<file path="config.mk">
export PLATFORM = asap7
export DESIGN_NAME = retire_rec_fifo
export DESIGN_NICKNAME = d
export VERILOG_FILES = /design/src/rtl/retire_rec_fifo.sv
export SDC_FILE = /design/constraint.sdc
export NUM_CORES = 1
export LEC_CHECK = 0
export BUFFER_PORTS_ARGS = -buffer_cell BUFx4_ASAP7_75t_R
export CORE_ASPECT_RATIO = 1.75
export CORE_MARGIN = 1.2
export CORE_UTILIZATION = 50
export CORNER = TC
export CTS_CLUSTER_SIZE = 24
export DETAILED_ROUTE_END_ITERATION = 7
export PLACE_DENSITY = 0.75
export SETUP_SLACK_MARGIN = 15.0
export SKIP_LAST_GASP = 1
export SLEW_MARGIN = 5
export SYNTH_ARGS = -nofsm -noshare
export SYNTH_HDL_FRONTEND = slang
export SYNTH_SLANG_ARGS = --single-unit
export TNS_END_PERCENT = 50
</file>
<file path="constraint.sdc">
# times in ps, capacitances in fF
create_clock -name clk -period 515 [get_ports clk]
set_input_delay 25.75 -clock clk [delete_from_list [all_inputs] [get_ports clk]]
set_output_delay 25.75 -clock clk [all_outputs]
set_load 3 [all_outputs]
</file>
<file path="src/rtl/retire_rec_fifo.sv">
// Two-entry golden-record FIFO; push and pop may occur in the same cycle.
module retire_rec_fifo #(
  parameter int W = 52
) (
  input  logic         clk,
  input  logic         rst_n,
  input  logic         i_push,
  input  logic [W-1:0] i_din,
  input  logic         i_pop,
  output logic [W-1:0] o_head,
  output logic         o_valid,
  output logic [1:0]   o_occ
);

  logic [1:0][W-1:0] r_mem;
  logic              r_rd;
  logic              r_wr;
  logic [1:0]        r_occ;
  logic              w_push;
  logic              w_pop;

  assign w_pop  = i_pop && (r_occ != 2'd0);
  assign w_push = i_push && ((r_occ != 2'd2) || w_pop);

  always_ff @(posedge clk or negedge rst_n) begin
    if (!rst_n) begin
      r_rd  <= 1'b0;
      r_wr  <= 1'b0;
      r_occ <= 2'd0;
    end else begin
      if (w_push) r_wr <= ~r_wr;
      if (w_pop)  r_rd <= ~r_rd;
      r_occ <= r_occ + {1'b0, w_push} - {1'b0, w_pop};
    end
  end

  always_ff @(posedge clk) begin
    if (w_push) r_mem[r_wr] <= i_din;
  end

  assign o_head  = r_mem[r_rd];
  assign o_valid = (r_occ != 2'd0);
  assign o_occ   = r_occ;

endmodule

</file>
<file path="asap7_excerpts/config.mk">
# Some lines of asap7/config.mk
# A value set with ?= is a default, which the design's own settings replace.
export DONT_USE_CELLS          = *x1p*_ASAP7* *xp*_ASAP7*
export DONT_USE_CELLS          += SDF* ICG*
export MIN_ROUTING_LAYER       ?= M2
export MIN_CLK_ROUTING_LAYER   ?= M4
export MAX_ROUTING_LAYER       ?= M7
</file>
<file path="asap7_excerpts/tech.lef">
# Some lines of asap7/lef/asap7_tech_1x_201209.lef
LAYER M1
  TYPE ROUTING ;
  DIRECTION VERTICAL ;
  PITCH 0.036 ;
  WIDTH 0.018 ;
END M1
LAYER M2
  TYPE ROUTING ;
  DIRECTION HORIZONTAL ;
  WIDTH 0.018 ;
  PITCH 0.045 0.036 ;
END M2
LAYER M3
  TYPE ROUTING ;
  DIRECTION VERTICAL ;
  PITCH 0.036 ;
  WIDTH 0.018 ;
END M3
LAYER M4
  TYPE ROUTING ;
  DIRECTION HORIZONTAL ;
  PITCH 0.048 ;
  WIDTH 0.024 ;
END M4
LAYER M5
  TYPE ROUTING ;
  DIRECTION VERTICAL ;
  PITCH 0.048 ;
  WIDTH 0.024 ;
END M5
LAYER M6
  TYPE ROUTING ;
  DIRECTION HORIZONTAL ;
  PITCH 0.064 ;
  WIDTH 0.032 ;
END M6
LAYER M7
  TYPE ROUTING ;
  DIRECTION VERTICAL ;
  PITCH 0.064 ;
  WIDTH 0.032 ;
  TYPE ROUTING ;
  DIRECTION VERTICAL ;
END M7
# Some lines of asap7/lef/asap7sc7p5t_28_R_1x_220121a.lef
SITE asap7sc7p5t
  CLASS CORE ;
  SIZE 0.054 BY 0.270 ;
END asap7sc7p5t
</file>
<file path="asap7_excerpts/setRC.tcl">
# Some lines of asap7/setRC.tcl
# Resistance in kohm and capacitance in fF, per um of wire. Final timing uses extracted values instead.
set_layer_rc -layer M2 -resistance 4.62311E-02 -capacitance 1.84542E-01
set_layer_rc -layer M3 -resistance 3.63251E-02 -capacitance 1.53955E-01
set_layer_rc -layer M4 -resistance 2.03083E-02 -capacitance 1.89434E-01
set_layer_rc -layer M5 -resistance 1.93005E-02 -capacitance 1.71593E-01
set_layer_rc -layer M6 -resistance 1.18619E-02 -capacitance 1.76146E-01
set_layer_rc -layer M7 -resistance 1.25311E-02 -capacitance 1.47030E-01
set_wire_rc -signal -resistance 3.23151E-02 -capacitance 1.73323E-01
set_wire_rc -clock -resistance 5.13971E-02 -capacitance 1.44549E-01
</file>
<file path="asap7_excerpts/cells.lib">
/* An excerpt, not the whole library; the values are those that the flow read. It holds, for a
   selection of cell families, the type with the most instances after synthesis of run 1. It also
   covers part of the worst setup path after layout of run 1. Some of that path's arcs have their
   delay table, with only the index points near the path's slews and loads. Of an arc's conditions,
   only those that set its delay on the path are kept. Further tables are examples, with their first
   few index points only. All files have the units and conditions of the first. Other cells,
   attributes and tables are omitted. */
/* asap7/lib/NLDM/asap7sc7p5t_INVBUF_RVT_TT_nldm_220122.lib.gz */
library (asap7sc7p5t_INVBUF_RVT_TT_nldm_211120) {
  delay_model : table_lookup;
  capacitive_load_unit (1,ff);
  leakage_power_unit : "1pW";
  time_unit : "1ps";
  voltage_unit : "1V";
  input_threshold_pct_fall : 50;
  input_threshold_pct_rise : 50;
  nom_temperature : 25;
  nom_voltage : 0.7;
  output_threshold_pct_fall : 50;
  output_threshold_pct_rise : 50;
  slew_lower_threshold_pct_fall : 10;
  slew_lower_threshold_pct_rise : 10;
  slew_upper_threshold_pct_fall : 90;
  slew_upper_threshold_pct_rise : 90;
  operating_conditions (PVT_0P7V_25C) {
    process : 1;
    temperature : 25;
    voltage : 0.7;
  }
  lu_table_template (delay_template_7x7_x1) {
    variable_1 : input_net_transition;
    variable_2 : total_output_net_capacitance;
  }
  cell (BUFx4_ASAP7_75t_R) {
    area : 0.10206;
    pin (Y) {
      direction : output;
      function : "A";
      timing () {
        related_pin : "A";
        timing_sense : positive_unate;
        timing_type : combinational;
        cell_rise (delay_template_7x7_x1) {
          index_1 ("10, 20, 40");
          index_2 ("2.88, 5.76");
          values ( \
            "25.4088, 29.4016", \
            "28.9771, 32.7854", \
            "35.6106, 39.4194" \
          );
        }
      }
    }
    pin (A) {
      direction : input;
      capacitance : 0.538751;
      rise_capacitance : 0.538751;
      fall_capacitance : 0.538594;
    }
  }
  cell (BUFx6f_ASAP7_75t_R) {
    area : 0.1458;
    pin (Y) {
      direction : output;
      function : "A";
      timing () {
        related_pin : "A";
        timing_sense : positive_unate;
        timing_type : combinational;
        cell_fall (delay_template_7x7_x1) {
          index_1 ("20, 40");
          index_2 ("23.04, 46.08, 92.16");
          values ( \
            "33.9522, 46.7578, 72.028", \
            "40.2615, 53.0502, 78.4474" \
          );
        }
      }
    }
    pin (A) {
      direction : input;
      capacitance : 1.20287;
      rise_capacitance : 1.20169;
      fall_capacitance : 1.20287;
    }
  }
  cell (INVx1_ASAP7_75t_R) {
    area : 0.04374;
    leakage_power () {
      value : 51.1588;
    }
    pin (Y) {
      direction : output;
      function : "!A";
    }
    pin (A) {
      direction : input;
      capacitance : 0.619928;
      rise_capacitance : 0.619928;
      fall_capacitance : 0.619647;
    }
  }
}
/* asap7/lib/NLDM/asap7sc7p5t_OA_RVT_TT_nldm_211120.lib.gz */
library (asap7sc7p5t_OA_RVT_TT_nldm_211120) {
  lu_table_template (delay_template_7x7_x1) {
    variable_1 : input_net_transition;
    variable_2 : total_output_net_capacitance;
  }
  power_lut_template (power_template_7x7_x1) {
    variable_1 : input_transition_time;
    variable_2 : total_output_net_capacitance;
  }
  cell (OA21x2_ASAP7_75t_R) {
    area : 0.10206;
    leakage_power () {
      value : 177.822;
    }
    pin (Y) {
      direction : output;
      function : "(A1 * B) + (A2 * B)";
      timing () {
        related_pin : "B";
        timing_sense : positive_unate;
        timing_type : combinational;
        when : "(A1 * !A2)";
        cell_rise (delay_template_7x7_x1) {
          index_1 ("10, 20, 40");
          index_2 ("1.44, 2.88, 5.76");
          values ( \
            "22.9436, 26.6196, 33.0126", \
            "25.2324, 28.9025, 35.2839", \
            "29.2952, 33.0099, 39.4472" \
          );
        }
      }
      internal_power () {
        related_pin : "B";
        when : "(!A1 * A2)";
        rise_power (power_template_7x7_x1) {
          index_1 ("5, 10");
          index_2 ("1.44, 2.88");
          values ( \
            "0.171632, 0.179926", \
            "0.167973, 0.176017" \
          );
        }
      }
    }
    pin (A1) {
      direction : input;
      capacitance : 0.554684;
      rise_capacitance : 0.547145;
      fall_capacitance : 0.554684;
    }
    pin (A2) {
      direction : input;
      capacitance : 0.584891;
      rise_capacitance : 0.583924;
      fall_capacitance : 0.584891;
    }
    pin (B) {
      direction : input;
      capacitance : 0.572654;
      rise_capacitance : 0.572654;
      fall_capacitance : 0.565111;
    }
  }
}
/* asap7/lib/NLDM/asap7sc7p5t_SEQ_RVT_TT_nldm_220123.lib */
library (asap7sc7p5t_SEQ_RVT_TT_nldm_220123) {
  lu_table_template (delay_template_7x7) {
    variable_1 : input_net_transition;
    variable_2 : total_output_net_capacitance;
  }
  power_lut_template (passive_power_template_7x1) {
    variable_1 : input_transition_time;
  }
  cell (DFFASRHQNx1_ASAP7_75t_R) {
    area : 0.37908;
    pin (QN) {
      direction : output;
      function : "IQN";
      timing () {
        related_pin : "CLK";
        timing_sense : non_unate;
        timing_type : rising_edge;
        cell_fall (delay_template_7x7) {
          index_1 ("20, 40");
          index_2 ("1.44, 2.88");
          values ( \
            "63.2169, 72.3062", \
            "68.8819, 77.9739" \
          );
        }
      }
    }
    pin (CLK) {
      direction : input;
      capacitance : 0.462899;
      rise_capacitance : 0.462899;
      fall_capacitance : 0.461096;
    }
    pin (D) {
      direction : input;
      capacitance : 0.561679;
      rise_capacitance : 0.561679;
      fall_capacitance : 0.558755;
    }
    pin (RESETN) {
      direction : input;
      capacitance : 0.73979;
      rise_capacitance : 0.73979;
      fall_capacitance : 0.737324;
    }
    pin (SETN) {
      direction : input;
      capacitance : 1.07945;
      rise_capacitance : 1.07724;
      fall_capacitance : 1.07945;
    }
    ff (IQN,IQNN) {
      clear : "!SETN";
      clocked_on : "CLK";
      next_state : "!D";
      preset : "!RESETN";
    }
  }
  cell (DFFHQNx1_ASAP7_75t_R) {
    area : 0.2916;
    leakage_power () {
      value : 229.737;
    }
    pin (QN) {
      direction : output;
      function : "IQN";
    }
    pin (CLK) {
      direction : input;
      capacitance : 0.474736;
      rise_capacitance : 0.474467;
      fall_capacitance : 0.474736;
      internal_power () {
        when : "(!D * !QN)";
        fall_power (passive_power_template_7x1) {
          index_1 ("5, 10, 20");
          values ( \
            "0.573837, 0.570405, 0.564506" \
          );
        }
      }
    }
    pin (D) {
      direction : input;
      capacitance : 0.558822;
      rise_capacitance : 0.558822;
      fall_capacitance : 0.555706;
    }
    ff (IQN,IQNN) {
      clocked_on : "CLK";
      next_state : "!D";
    }
  }
}
/* asap7/lib/NLDM/asap7sc7p5t_SIMPLE_RVT_TT_nldm_211120.lib.gz */
library (asap7sc7p5t_SIMPLE_RVT_TT_nldm_211120) {
  lu_table_template (delay_template_7x7_x1) {
    variable_1 : input_net_transition;
    variable_2 : total_output_net_capacitance;
  }
  cell (NAND2x1_ASAP7_75t_R) {
    area : 0.08748;
    leakage_power () {
      value : 91.2355;
    }
    pin (Y) {
      direction : output;
      function : "(!A) + (!B)";
      timing () {
        related_pin : "A";
        timing_sense : negative_unate;
        timing_type : combinational;
        cell_rise (delay_template_7x7_x1) {
          index_1 ("80, 160");
          index_2 ("0.72, 1.44, 2.88");
          values ( \
            "29.1912, 34.8475, 43.9521", \
            "40.4332, 48.1528, 60.5689" \
          );
        }
      }
    }
    pin (A) {
      direction : input;
      capacitance : 0.990183;
      rise_capacitance : 0.990183;
      fall_capacitance : 0.953971;
    }
    pin (B) {
      direction : input;
      capacitance : 0.990331;
      rise_capacitance : 0.988843;
      fall_capacitance : 0.990331;
    }
  }
}
</file>
* Use of the excerpt's cells after synthesis of run 1 *
cells by type
  cell type         number  area (sq um)
  OA21x2            105     10.716
  NAND2x1           105     9.185
  DFFHQNx1          104     30.326
  INVx1             56      2.449
  BUFx6f            6       0.875
  DFFASRHQNx1       4       1.516
  other types (18)  157     14.624
  all cells         537     69.692

* Cell delays on the worst setup path of the routed design of run 1 *
Loads are pin plus wire capacitance. Wire resistance can move a delay away from a plain table lookup.

start of the path
  path kind = flip-flop to output port
  clock arrival at the launching flip-flop = 65.2 ps

arc by arc
  cell type    arc        transitions   input wire delay (ps)  input slew (ps)  load (fF)  arc delay (ps)
  DFFASRHQNx1  CLK to QN  rise to fall  0.0                    28.0             1.95       68.6
  BUFx6f       A to Y     fall to fall  0.1                    32.0             78.17      55.8
  NAND2x1      A to Y     fall to rise  21.4                   125.7            0.72       35.6
  OA21x2       B to Y     rise to rise  0.1                    35.1             0.79       26.6
  BUFx4        A to Y     rise to rise  0.1                    13.6             3.49       27.3

at the end point
  arrival time = 301.6 ps
  required time = 489.2 ps
  slack = 187.7 ps

==> results.py, run 1 <==
metrics = {
    "route": {
        "ant_nets": 0,
        "wirelength_um": 1410,
        "m4WireLength_um": 96,
        "wl_m3_um": 754,
        "num_vias": 5059,
        "avgViaCountPerCell": 6.14,
        "drt_iter0_drc": 123,
        "wl_per_cell_um": 1.71,
        "first_pass_iters": 4,
        "drc": 0,
        "m2Wirelength_um": 495,
    },
    "grt": {
        "grt_pass1_wl_um": 2270,
        "first_global_vias": 5003,
        "gr-total-overflow": 0,
        "grt_max_degree": 89,
        "grt.total_usage_pct": 8.46,
    },
    "floorplanning": {
        "ios": 111,
        "std_cell_rows": 57,
        "core-area_um2": 136,
        "die_w_um": 11.3,
        "initial_core_util_pct": 51.1,
        "dieArea_um2": 204,
        "die_h_um": 18.0,
    },
    "clock_network": {
        "cts_hold_buf": 56,
        "cts.sinks": 108,
        "cts_setup_buffers": 0,
        "cts_tree": "built",
        "cts-buffers-inserted": 9,
        "post_cts_resized": 0,
        "cts_buffer_depth": 2,
        "cts_root_buf": "BUFx4",
        "h-tree-depth": 3,
        "path_clk_slew_ps": 31,
        "clk_latency_ps": 66,
    },
    "layout": {
        "finish.net_count": 762,
        "drive_gt1_share_pct": 52.7,
        "n_antenna_cell": 0,
        "layout_commonest_cell": "BUFx4",
        "layout_common_cells": "119 x BUFx4, 105 x NAND2x1, 105 x OA21x2",
        "synthToLayoutAreaGrowth_pct": 28.7,
    },
    "worst_hold_path": {
        "min-delay-start": "i_din[20]",
        "hp-class": "input pin to register",
        "hold_depth": 3,
        "hold-path-endpoint": "r_mem[20]",
    },
    "setup_path": {
        "crit_path_cell_trace": "BUFx6f -> NAND2x1 -> OA21x2 -> BUFx4",
        "required_ps": 489,
        "slowest_stage": "DFFASRHQNx1",
        "worstSetupPathType": "register to output port",
        "worstPathMaxFanout": 88,
        "reg2reg_depth": 4,
        "end_kind": "output port",
        "cp_data_arrival_time_ps": 302,
        "rrSetupSlack_ps": 198,
        "r2r_end": "r_mem[33]",
        "timing.rr.start": "o_occ[1]",
        "startpoint_type": "register",
        "max_stage_delay_ps": 69,
    },
    "timing": {
        "tns_ps": 0,
        "finalHoldViolations": 0,
        "rsz0062_at_grt": "no",
        "setup_viol": 0,
        "fmax_mhz": 3060,
        "fin_crit_ps": 327,
        "worstMarginPinSlew_ps": 205,
        "drv_slew": 0,
        "skew_ps": 3.79,
        "max_slew_margin_pct": 35.9,
        "period_share_pct": 63.6,
    },
    "power": {
        "p_total_w": 0.00152,
        "internal_power_w": 0.00100,
        "clockPowerShare_pct": 11.9,
        "seq_power_share_pct": 35.8,
        "peakVddDrop_mv": 5.00,
        "switching_share_pct": 33.9,
        "pwr_density_cell_mw_per_mm2": 16900,
        "p_leak_nw": 76.5,
        "switchingPower_w": 0.000514,
        "combPwrFrac_pct": 52.3,
    },
    "placement": {
        "numPortBuffers": 110,
        "dp.final_hpwl_um": 935,
        "gp_congestion": 0.530,
    },
    "logic_synthesis": {
        "synth_top_area_cell": "DFFHQNx1",
        "netlist_instances": 537,
        "synth.top_cell.area_share_pct": 43.5,
        "ys_types": 24,
        "netlist_area_um2": 69.7,
        "synth_warnings": 1,
        "synth_area_leaders": "DFFHQNx1 44%, OA21x2 15%, NAND2x1 13%",
        "synth_seq_cells": 108,
        "seq_area_frac_synth_pct": 45.7,
        "syn_area_per_cell_um2": 0.130,
    },
    "outcome": {
        "status": "finished clean",
    },
    "run": {
        "maxCapViolCount": 0,
    },
}
-- power by group through the flow --
stage | clock network [W] | registers, W | logic (W)
after CTS | 0.000182 | 0.000545 | 0.000797
after floorplan | 0 | 0.000550 | 0.000590
after detailed placement | 0 | 0.000558 | 0.000786
after global placement | 0 | 0.000555 | 0.000781
after global routing | 0.000189 | 0.000552 | 0.000830
final | 0.000181 | 0.000544 | 0.000794
-- cell type report --
cell class | count | area, µm²
Clock buffer | 15 | 2.58
Fill cell | 702 | 46.6
Inverter | 58 | 2.60
Multi-Input combinational cell | 330 | 31.6
Sequential cell | 108 | 31.8
Tap cell | 114 | 3.32
Tie cell | 4 | 0.175
Timing Repair Buffer | 195 | 17.6
-- metrics by stage --
step | setup slack (ps) | cells | cell area, µm² | util [%] | hold slack, ps
after floorplan | 273 | 540 | 69.8 | - | 4.59
after global placement | 208 | 730 | 81.4 | 59.7 | 24.9
after detailed placement | 202 | 730 | 81.4 | 59.7 | 24.9
after CTS | 193 | 801 | 88.0 | 64.6 | 1.50
after global routing | 177 | 824 | 89.7 | 65.8 | 0.0392
final | 188 | 824 | 89.7 | 65.8 | 2.80
-- worst max-delay path by stage --
stage               cells past startpoint    endpoint     start
floorplan                               6   r_mem[52]  o_occ[0]
global placement                        4   r_mem[34]  o_occ[1]
detailed placement                      4   r_mem[34]  o_occ[1]
CTS                                     4  o_head[12]      r_rd
global route                            4   o_head[5]      r_rd
finish                                  4  o_head[10]      r_rd
-- sequential cells by signal, indices dropped and copies added (netlist names) --
signal	flops
r_rd	1
r_wr	1
r_mem	104
o_occ	2
-- cells by family after synthesis --
logic type / count (synthesis) / synth area share, %
AOI/OAI and AO/OA: 164 / 24.1
xor gates and xnor gates: 2 / 0.460
buffers and inverters: 98 / 8.95
DFF: 108 / 45.7
other: 1 / 0.0628
and+or+nand+nor: 164 / 20.7
-- synthesized netlist by cell type --
| library cell | instances |
|---|---|
| INVx1 | 56 |
| NAND2x2 | 1 |
| AND4x1 | 1 |
| TIEHIx1 | 1 |
| BUFx4f | 3 |
| OR4x1 | 1 |
| INVx2 | 1 |
| XNOR2x2 | 2 |
| BUFx6f | 6 |
| AND2x2 | 3 |
| DFFHQNx1 | 104 |
| DFFASRHQNx1 | 4 |
| AO21x2 | 48 |
| AO31x2 | 1 |
| AND3x1 | 52 |
| OA211x2 | 1 |
| INVx4 | 1 |
| OA21x2 | 105 |
| BUFx3 | 11 |
| OA22x2 | 1 |
| NAND2x1 | 105 |
| OR3x1 | 1 |
| BUFx2 | 20 |
| AO21x1 | 8 |
-- worst max-delay path, delay by kind of cell, from the launching register on --
kind | cells | cell delay (ps)
AO/OA/AOI/OAI | 1 | 27
buffers and inverters | 2 | 83
flip-flops | 1 | 69
AND/OR/NAND/NOR | 1 | 36
-- layer usage --
metal / global-route usage (%) / vias to the layer above / part of all wire [%]
M3: 18.7 / 241 / 53
M5: 3.06 / 0 / 4.5
M6: 0 / 0 / 0
M2: 16.8 / 2676 / 35
M4: 2.39 / 70 / 6.8
M7: 0 / - / 0
M1: - / 2072 / -
Power figures use the tool's default switching activity.
==> inputs of run 2 (changes only) <==
--- a/config.mk
+++ b/config.mk
@@ -5,6 +5,7 @@
 export SDC_FILE = /design/constraint.sdc
 export NUM_CORES = 1
 export LEC_CHECK = 0
+export ABC_AREA = 1
 export BUFFER_PORTS_ARGS = -buffer_cell BUFx4_ASAP7_75t_R
 export CORE_ASPECT_RATIO = 1.75
 export CORE_MARGIN = 1.2
==> constraint.sdc (replaced) <==
# times in ps, capacitances in fF
create_clock -name clk -period 340 [get_ports clk]
set_input_delay 17 -clock clk [delete_from_list [all_inputs] [get_ports clk]]
set_output_delay 17 -clock clk [all_outputs]
set_load 3 [all_outputs]
==> results.py, run 2 <==
metrics = {
    "route": {
        "first_pass_iters": 4,
        "drc": 0,
        "num_vias": 5078,
        "drt_iter0_drc": 101,
        "ant_nets": 0,
        "wl_per_cell_um": 1.51,
        "avgViaCountPerCell": 5.74,
        "wirelength_um": 1330,
    },
    "logic_synthesis": {
        "netlist_area_um2": 68.4,
        "synth.top_cell.area_share_pct": 44.3,
        "synth-main-ff-cell": "DFFHQNx1",
        "syn_area_per_cell_um2": 0.122,
        "synth_fa_ha_area_share_pct": 0,
        "synth_top_area_cell": "DFFHQNx1",
        "synth_commonest_cells": "104 x AO21x1, 104 x DFFHQNx1, 89 x INVx1",
        "synthSimpleGateAreaFrac_pct": 21.1,
        "seq_area_frac_synth_pct": 46.5,
        "ys_types": 16,
        "synth_seq_cells": 108,
        "netlist_instances": 562,
        "synth_warnings": 1,
        "synth_compound_area_share_pct": 21.4,
        "synth_xor_area_share_pct": 0.938,
        "synth_comb_area_leader": "compound AO/OA/AOI/OAI gates",
        "async_reset_ff_share_pct": 3.70,
        "synth_area_leaders": "DFFHQNx1 44%, AO21x1 13%, NOR2x1 11%",
    },
    "clock_network": {
        "cts_buffer_depth": 2,
        "path_clk_slew_ps": 30,
        "cts_setup_buffers": 0,
        "clk_latency_ps": 66,
        "cts_tree": "built",
        "cts-buffers-inserted": 9,
        "cts.sinks": 108,
        "h-tree-depth": 3,
        "cts_root_buf": "BUFx4",
    },
    "placement": {
        "place_area_um2": 81.1,
        "dpl_worst_slack_ps": 69.8,
        "numPortBuffers": 110,
        "dp.final_hpwl_um": 897,
        "gp_congestion": 0.541,
        "dp_cells": 759,
    },
    "layout": {
        "final_cells": 884,
        "multi_input_area_um2": 29.7,
        "synthToLayoutAreaGrowth_pct": 33.5,
        "layout_commonest_cell": "BUFx4",
        "fillers": 712,
        "regMostFlops": "r_mem",
        "drive_gt1_share_pct": 38.9,
        "layout_common_cells": "119 x BUFx4, 110 x BUFx2, 104 x AO21x1, 104 x DFFHQNx1, 89 x INVx1",
        "largest_reg_flops": 104,
        "final_area_um2": 91.4,
        "n_antenna_cell": 0,
        "regArea_um2": 31.8,
        "finish.net_count": 823,
    },
    "timing": {
        "drv_slew": 0,
        "fin_crit_ps": 308,
        "worstMarginPinSlew_ps": 120,
        "setup_viol": 0,
        "skew_ps": 4.52,
        "finalHoldViolations": 0,
        "rsz0062_at_grt": "no",
        "max_slew_margin_pct": 62.5,
        "fmax_mhz": 3240,
        "period_share_pct": 90.7,
        "tns_ps": 0,
        "fin_ws_ps": 31.7,
    },
    "power": {
        "clockPowerShare_pct": 11.1,
        "combPwrFrac_pct": 52.3,
        "p_leak_nw": 74.7,
        "pwr_density_cell_mw_per_mm2": 24700,
        "peakVddDrop_mv": 8.41,
        "seq_power_share_pct": 36.6,
        "switchingPower_w": 0.000806,
        "internal_power_w": 0.00145,
        "switching_share_pct": 35.7,
    },
    "worst_hold_path": {
        "hp-class": "input pin to register",
        "hold_depth": 4,
        "hold-path-endpoint": "r_wr",
        "min-delay-start": "i_push",
    },
    "floorplanning": {
        "ios": 111,
        "core-area_um2": 132,
        "die_h_um": 17.9,
        "initial_core_util_pct": 51.7,
        "die_w_um": 11.2,
        "dieArea_um2": 201,
        "std_cell_rows": 56,
    },
    "setup_path": {
        "r2r_end": "r_mem[56]",
        "reg2reg_depth": 7,
        "crit_path_cell_trace": "BUFx3 -> NOR2x1 -> AO21x1 -> BUFx4",
        "startpoint_type": "register",
        "slowest_stage": "DFFASRHQNx1",
        "end_kind": "output port",
        "rrSetupSlack_ps": 51,
        "cp_data_arrival_time_ps": 291,
        "worstSetupPathType": "register to output port",
        "worst-path-buf-inv": 2,
        "cpLargestDelayFamily": "buffers and inverters",
        "max_stage_delay_ps": 67,
        "worstPathMaxFanout": 38,
        "required_ps": 323,
        "timing.rr.start": "o_occ[0]",
    },
    "grt": {
        "grt.total_usage_pct": 8.38,
        "first_global_vias": 5119,
        "grt_max_degree": 68,
        "gr-total-overflow": 0,
        "grt_pass1_wl_um": 2240,
    },
    "run": {
        "maxCapViolCount": 0,
    },
    "outcome": {
        "status": "finished clean",
    },
}
run 2: cell types whose count changed after synthesis, moves of 7 or more:
cell,delta
AND3x1,-31
AO21x1,+96
AO21x2,-48
BUFx2,+7
INVx1,+33
NAND2x1,-48
NOR2x1,+87
OA21x2,-53
run 2: kinds of logic (layout without fill, tap and decap cells):
group	after synthesis	in the layout
and+or+nand+nor	165	165
AOI/OAI and AO/OA	158	158
buffers and inverters	126	333
DFF	108	108
xor gates and xnor gates	4	4
other	1	4
run 2: cell type report:
cell class                      instances  area share [%]
Sequential cell                       108            34.8
Tie cell                                4           0.191
Clock inverter                          3           0.271
Multi-Input combinational cell        327            32.5
Tap cell                              112            3.57
Inverter                               90            4.32
Clock buffer                           13            2.27
Timing Repair Buffer                  227            22.0
run 2: worst register-to-register path, stage by stage, from the launching register on:
cell         delay, ps
DFFASRHQNx1         81
INVx2               18
NOR2x1              13
AOI21x1             26
NAND2x1             21
BUFx6f              35
NAND2x1             58
OA21x2              25
run 2: worst max path at each step:
stage / startpoint / endpoint / slack [ps] / depth (start not counted)
2_1_floorplan: o_occ[0] / r_mem[100] / 69 / 8
3_3_place_gp: o_occ[0] / r_mem[85] / 75 / 7
4_1_cts: r_rd / o_head[23] / 28 / 4
3_5_place_dp: o_occ[0] / r_mem[85] / 70 / 7
5_1_grt: r_rd / o_head[4] / 17 / 4
6_report: r_rd / o_head[26] / 32 / 4
run 2: power groups by stage:
stage / clock [W] / sequential (W) / combinational (W)
global placement: 0 / 0.000842 / 0.00115
floorplan: 0 / 0.000829 / 0.000864
finish: 0.000250 / 0.000826 / 0.00118
CTS: 0.000254 / 0.000827 / 0.00119
detailed placement: 0 / 0.000845 / 0.00117
global route: 0.000263 / 0.000837 / 0.00124
run 2: per-stage QoR:
step                      hold slack, ps  power (W)  utilization [%]
after floorplan                    -4.16    0.00169                -
after global placement              16.0    0.00200             61.3
after CTS                          0.892    0.00227             69.1
after global routing               0.677    0.00234             69.1
after detailed placement            16.2    0.00201             61.3
final                               3.53    0.00226             69.1
run 2: metal layers:
layer  vias to the layer above  global-route usage, %  routed length (µm)
M5                           0                   3.10                  61
M2                        2633                   16.3                 462
M3                         223                   18.4                 715
M4                          75                   2.67                  92
M1                        2147                      -                   -
M6                           0                      0                   0
M7                           -                      0                   0
run 2: what timing repair did:
item                      CTS  global route
hold buffers              109             0
hold endpoints to repair  109             0
resized for setup           0             0
==> inputs of run 3 (changes only) <==
--- a/config.mk
+++ b/config.mk
@@ -9,14 +9,12 @@
 export BUFFER_PORTS_ARGS = -buffer_cell BUFx4_ASAP7_75t_R
 export CORE_ASPECT_RATIO = 1.75
 export CORE_MARGIN = 1.2
-export CORE_UTILIZATION = 50
+export CORE_UTILIZATION = 31
 export CORNER = TC
 export CTS_CLUSTER_SIZE = 24
 export DETAILED_ROUTE_END_ITERATION = 7
-export PLACE_DENSITY = 0.75
 export SETUP_SLACK_MARGIN = 15.0
 export SKIP_LAST_GASP = 1
-export SLEW_MARGIN = 5
 export SYNTH_ARGS = -nofsm -noshare
 export SYNTH_HDL_FRONTEND = slang
 export SYNTH_SLANG_ARGS = --single-unit
==> results.py, run 3 (synthesis results as in run 2) <==
metrics = {
    "timing": {
        "fin_hold_ws_ps": 4.86,
        "rsz0062_at_grt": "no",
        "finalHoldViolations": 0,
        "fmax_mhz": 3220,
        "tns_ps": 0,
        "fin_crit_ps": 310,
        "fin_ws_ps": 29.9,
        "worstMarginPinSlew_ps": 130,
        "max_slew_margin_pct": 59.5,
        "period_share_pct": 91.2,
        "drv_slew": 0,
        "setup_viol": 0,
        "skew_ps": 5.23,
    },
    "route": {
        "drt_iter0_drc": 90,
        "first_pass_iters": 2,
        "avgViaCountPerCell": 5.51,
        "num_vias": 5111,
        "wl_per_cell_um": 1.53,
        "wirelength_um": 1420,
        "m2Wirelength_um": 497,
        "wl_m3_um": 760,
        "ant_nets": 0,
        "drc": 0,
        "m4WireLength_um": 100,
    },
    "layout": {
        "layout_common_cells": "122 x BUFx2, 119 x BUFx4, 104 x AO21x1, 104 x DFFHQNx1, 89 x INVx1",
        "fillers": 1063,
        "fin_util_pct": 42.8,
        "finish.net_count": 835,
        "synthToLayoutAreaGrowth_pct": 35.8,
        "regMostFlops": "r_mem",
        "drive_gt1_share_pct": 40.1,
        "layout_commonest_cell": "BUFx2",
        "final_area_um2": 92.9,
        "largest_reg_flops": 104,
        "n_antenna_cell": 0,
    },
    "setup_path": {
        "rrSetupSlack_ps": 45,
        "cp_data_arrival_time_ps": 293,
        "worstPathMaxFanout": 50,
        "reg2reg_depth": 7,
        "end_kind": "output port",
        "required_ps": 323,
        "worstSetupPathType": "register to output port",
        "r2r_end": "r_mem[61]",
        "timing.rr.start": "o_occ[0]",
        "startpoint_type": "register",
    },
    "grt": {
        "grt_pass1_wl_um": 2310,
        "first_global_vias": 5197,
        "grt.total_usage_pct": 5.93,
        "gr-total-overflow": 0,
        "grt_max_degree": 57,
    },
    "power": {
        "p_leak_nw": 75.0,
        "peakVddDrop_mv": 9.32,
        "pwr_density_cell_mw_per_mm2": 24000,
    },
    "outcome": {
        "status": "finished clean",
    },
    "floorplanning": {
        "ios": 111,
        "dieArea_um2": 301,
        "std_cell_rows": 72,
        "core-area_um2": 217,
        "die_w_um": 13.6,
        "die_h_um": 22.1,
        "initial_core_util_pct": 31.5,
    },
    "clock_network": {
        "cts-buffers-inserted": 9,
        "cts_setup_buffers": 0,
        "cts.sinks": 108,
        "cts_root_buf": "BUFx4",
        "cts_buffer_depth": 2,
        "cts_tree": "built",
        "clk_latency_ps": 68,
        "h-tree-depth": 3,
        "path_clk_slew_ps": 31,
    },
    "worst_hold_path": {
        "hp-class": "input pin to register",
        "min-delay-start": "i_din[49]",
        "hold_depth": 4,
        "hold-path-endpoint": "r_mem[49]",
    },
    "run": {
        "maxCapViolCount": 0,
    },
    "placement": {
        "place_area_um2": 82.2,
        "dpl_worst_slack_ps": 65.3,
        "dp.final_hpwl_um": 972,
        "numPortBuffers": 110,
        "gp_congestion": 0.517,
    },
}
[run 3: critical path, stage by stage, from the launching register on]
cell and delay (ps):
DFFASRHQNx1 66, BUFx5 50, NOR2x1 28, AO21x1 27, BUFx4 29
[run 3: repair_timing]
action / in CTS / in global routing
gates resized for setup: 1 / 5
endpoints found under the hold margin: 109 / 10
hold buffers: 110 / 10
endpoints found under the setup margin: 25 / 37
[run 3: layer usage]
metal	global-route usage, %	vias up	part of all wire, %
M1	-	2171	-
M2	11.3	2656	35
M3	13.1	211	54
M4	1.97	73	7.0
M5	2.29	0	4.4
M6	0	0	0
M7	0	-	0
[run 3: report_power, final]
group | total, W | switching, W | leakage [nW] | internal, W
Sequential | 0.000826 | 0.000113 | 24.5 | 0.000713
Combinational | 0.00119 | 0.000574 | 48.3 | 0.000620
Clock | 0.000213 | 0.000122 | 2.27 | 0.0000912
Total | 0.00223 | 0.000809 | 75.0 | 0.00142
[run 3: stage by stage]
step | cells | total power [W]
detailed placement | 792 | 0.00202
finish | 928 | 0.00223
floorplan | 565 | 0.00169
CTS | 918 | 0.00225
global route | 928 | 0.00232
global placement | 792 | 0.00201
[run 3: layout make-up]
class                   instances  area, µm²  area share, %
multi-input cells             327       29.8           32.1
tie cells                       4      0.175          0.188
clock buffers                  14       1.65           1.77
well taps                     144       4.20           4.52
clock inverters                 2      0.175          0.188
repair buffers                239       21.1           22.7
flip-flops and latches        108       31.8           34.3
inverters                      90       3.95           4.25
[run 3: how the worst max path moves through the flow]
stage              from         end  slack, ps  depth (start not counted)
3_5_place_dp   o_occ[0]   r_mem[65]         65                          7
5_1_grt            r_rd  o_head[10]         17                          4
4_1_cts            r_rd  o_head[17]         18                          4
2_1_floorplan  o_occ[0]  r_mem[100]         69                          8
6_report           r_rd  o_head[10]         30                          4
3_3_place_gp   o_occ[0]   r_mem[65]         71                          7
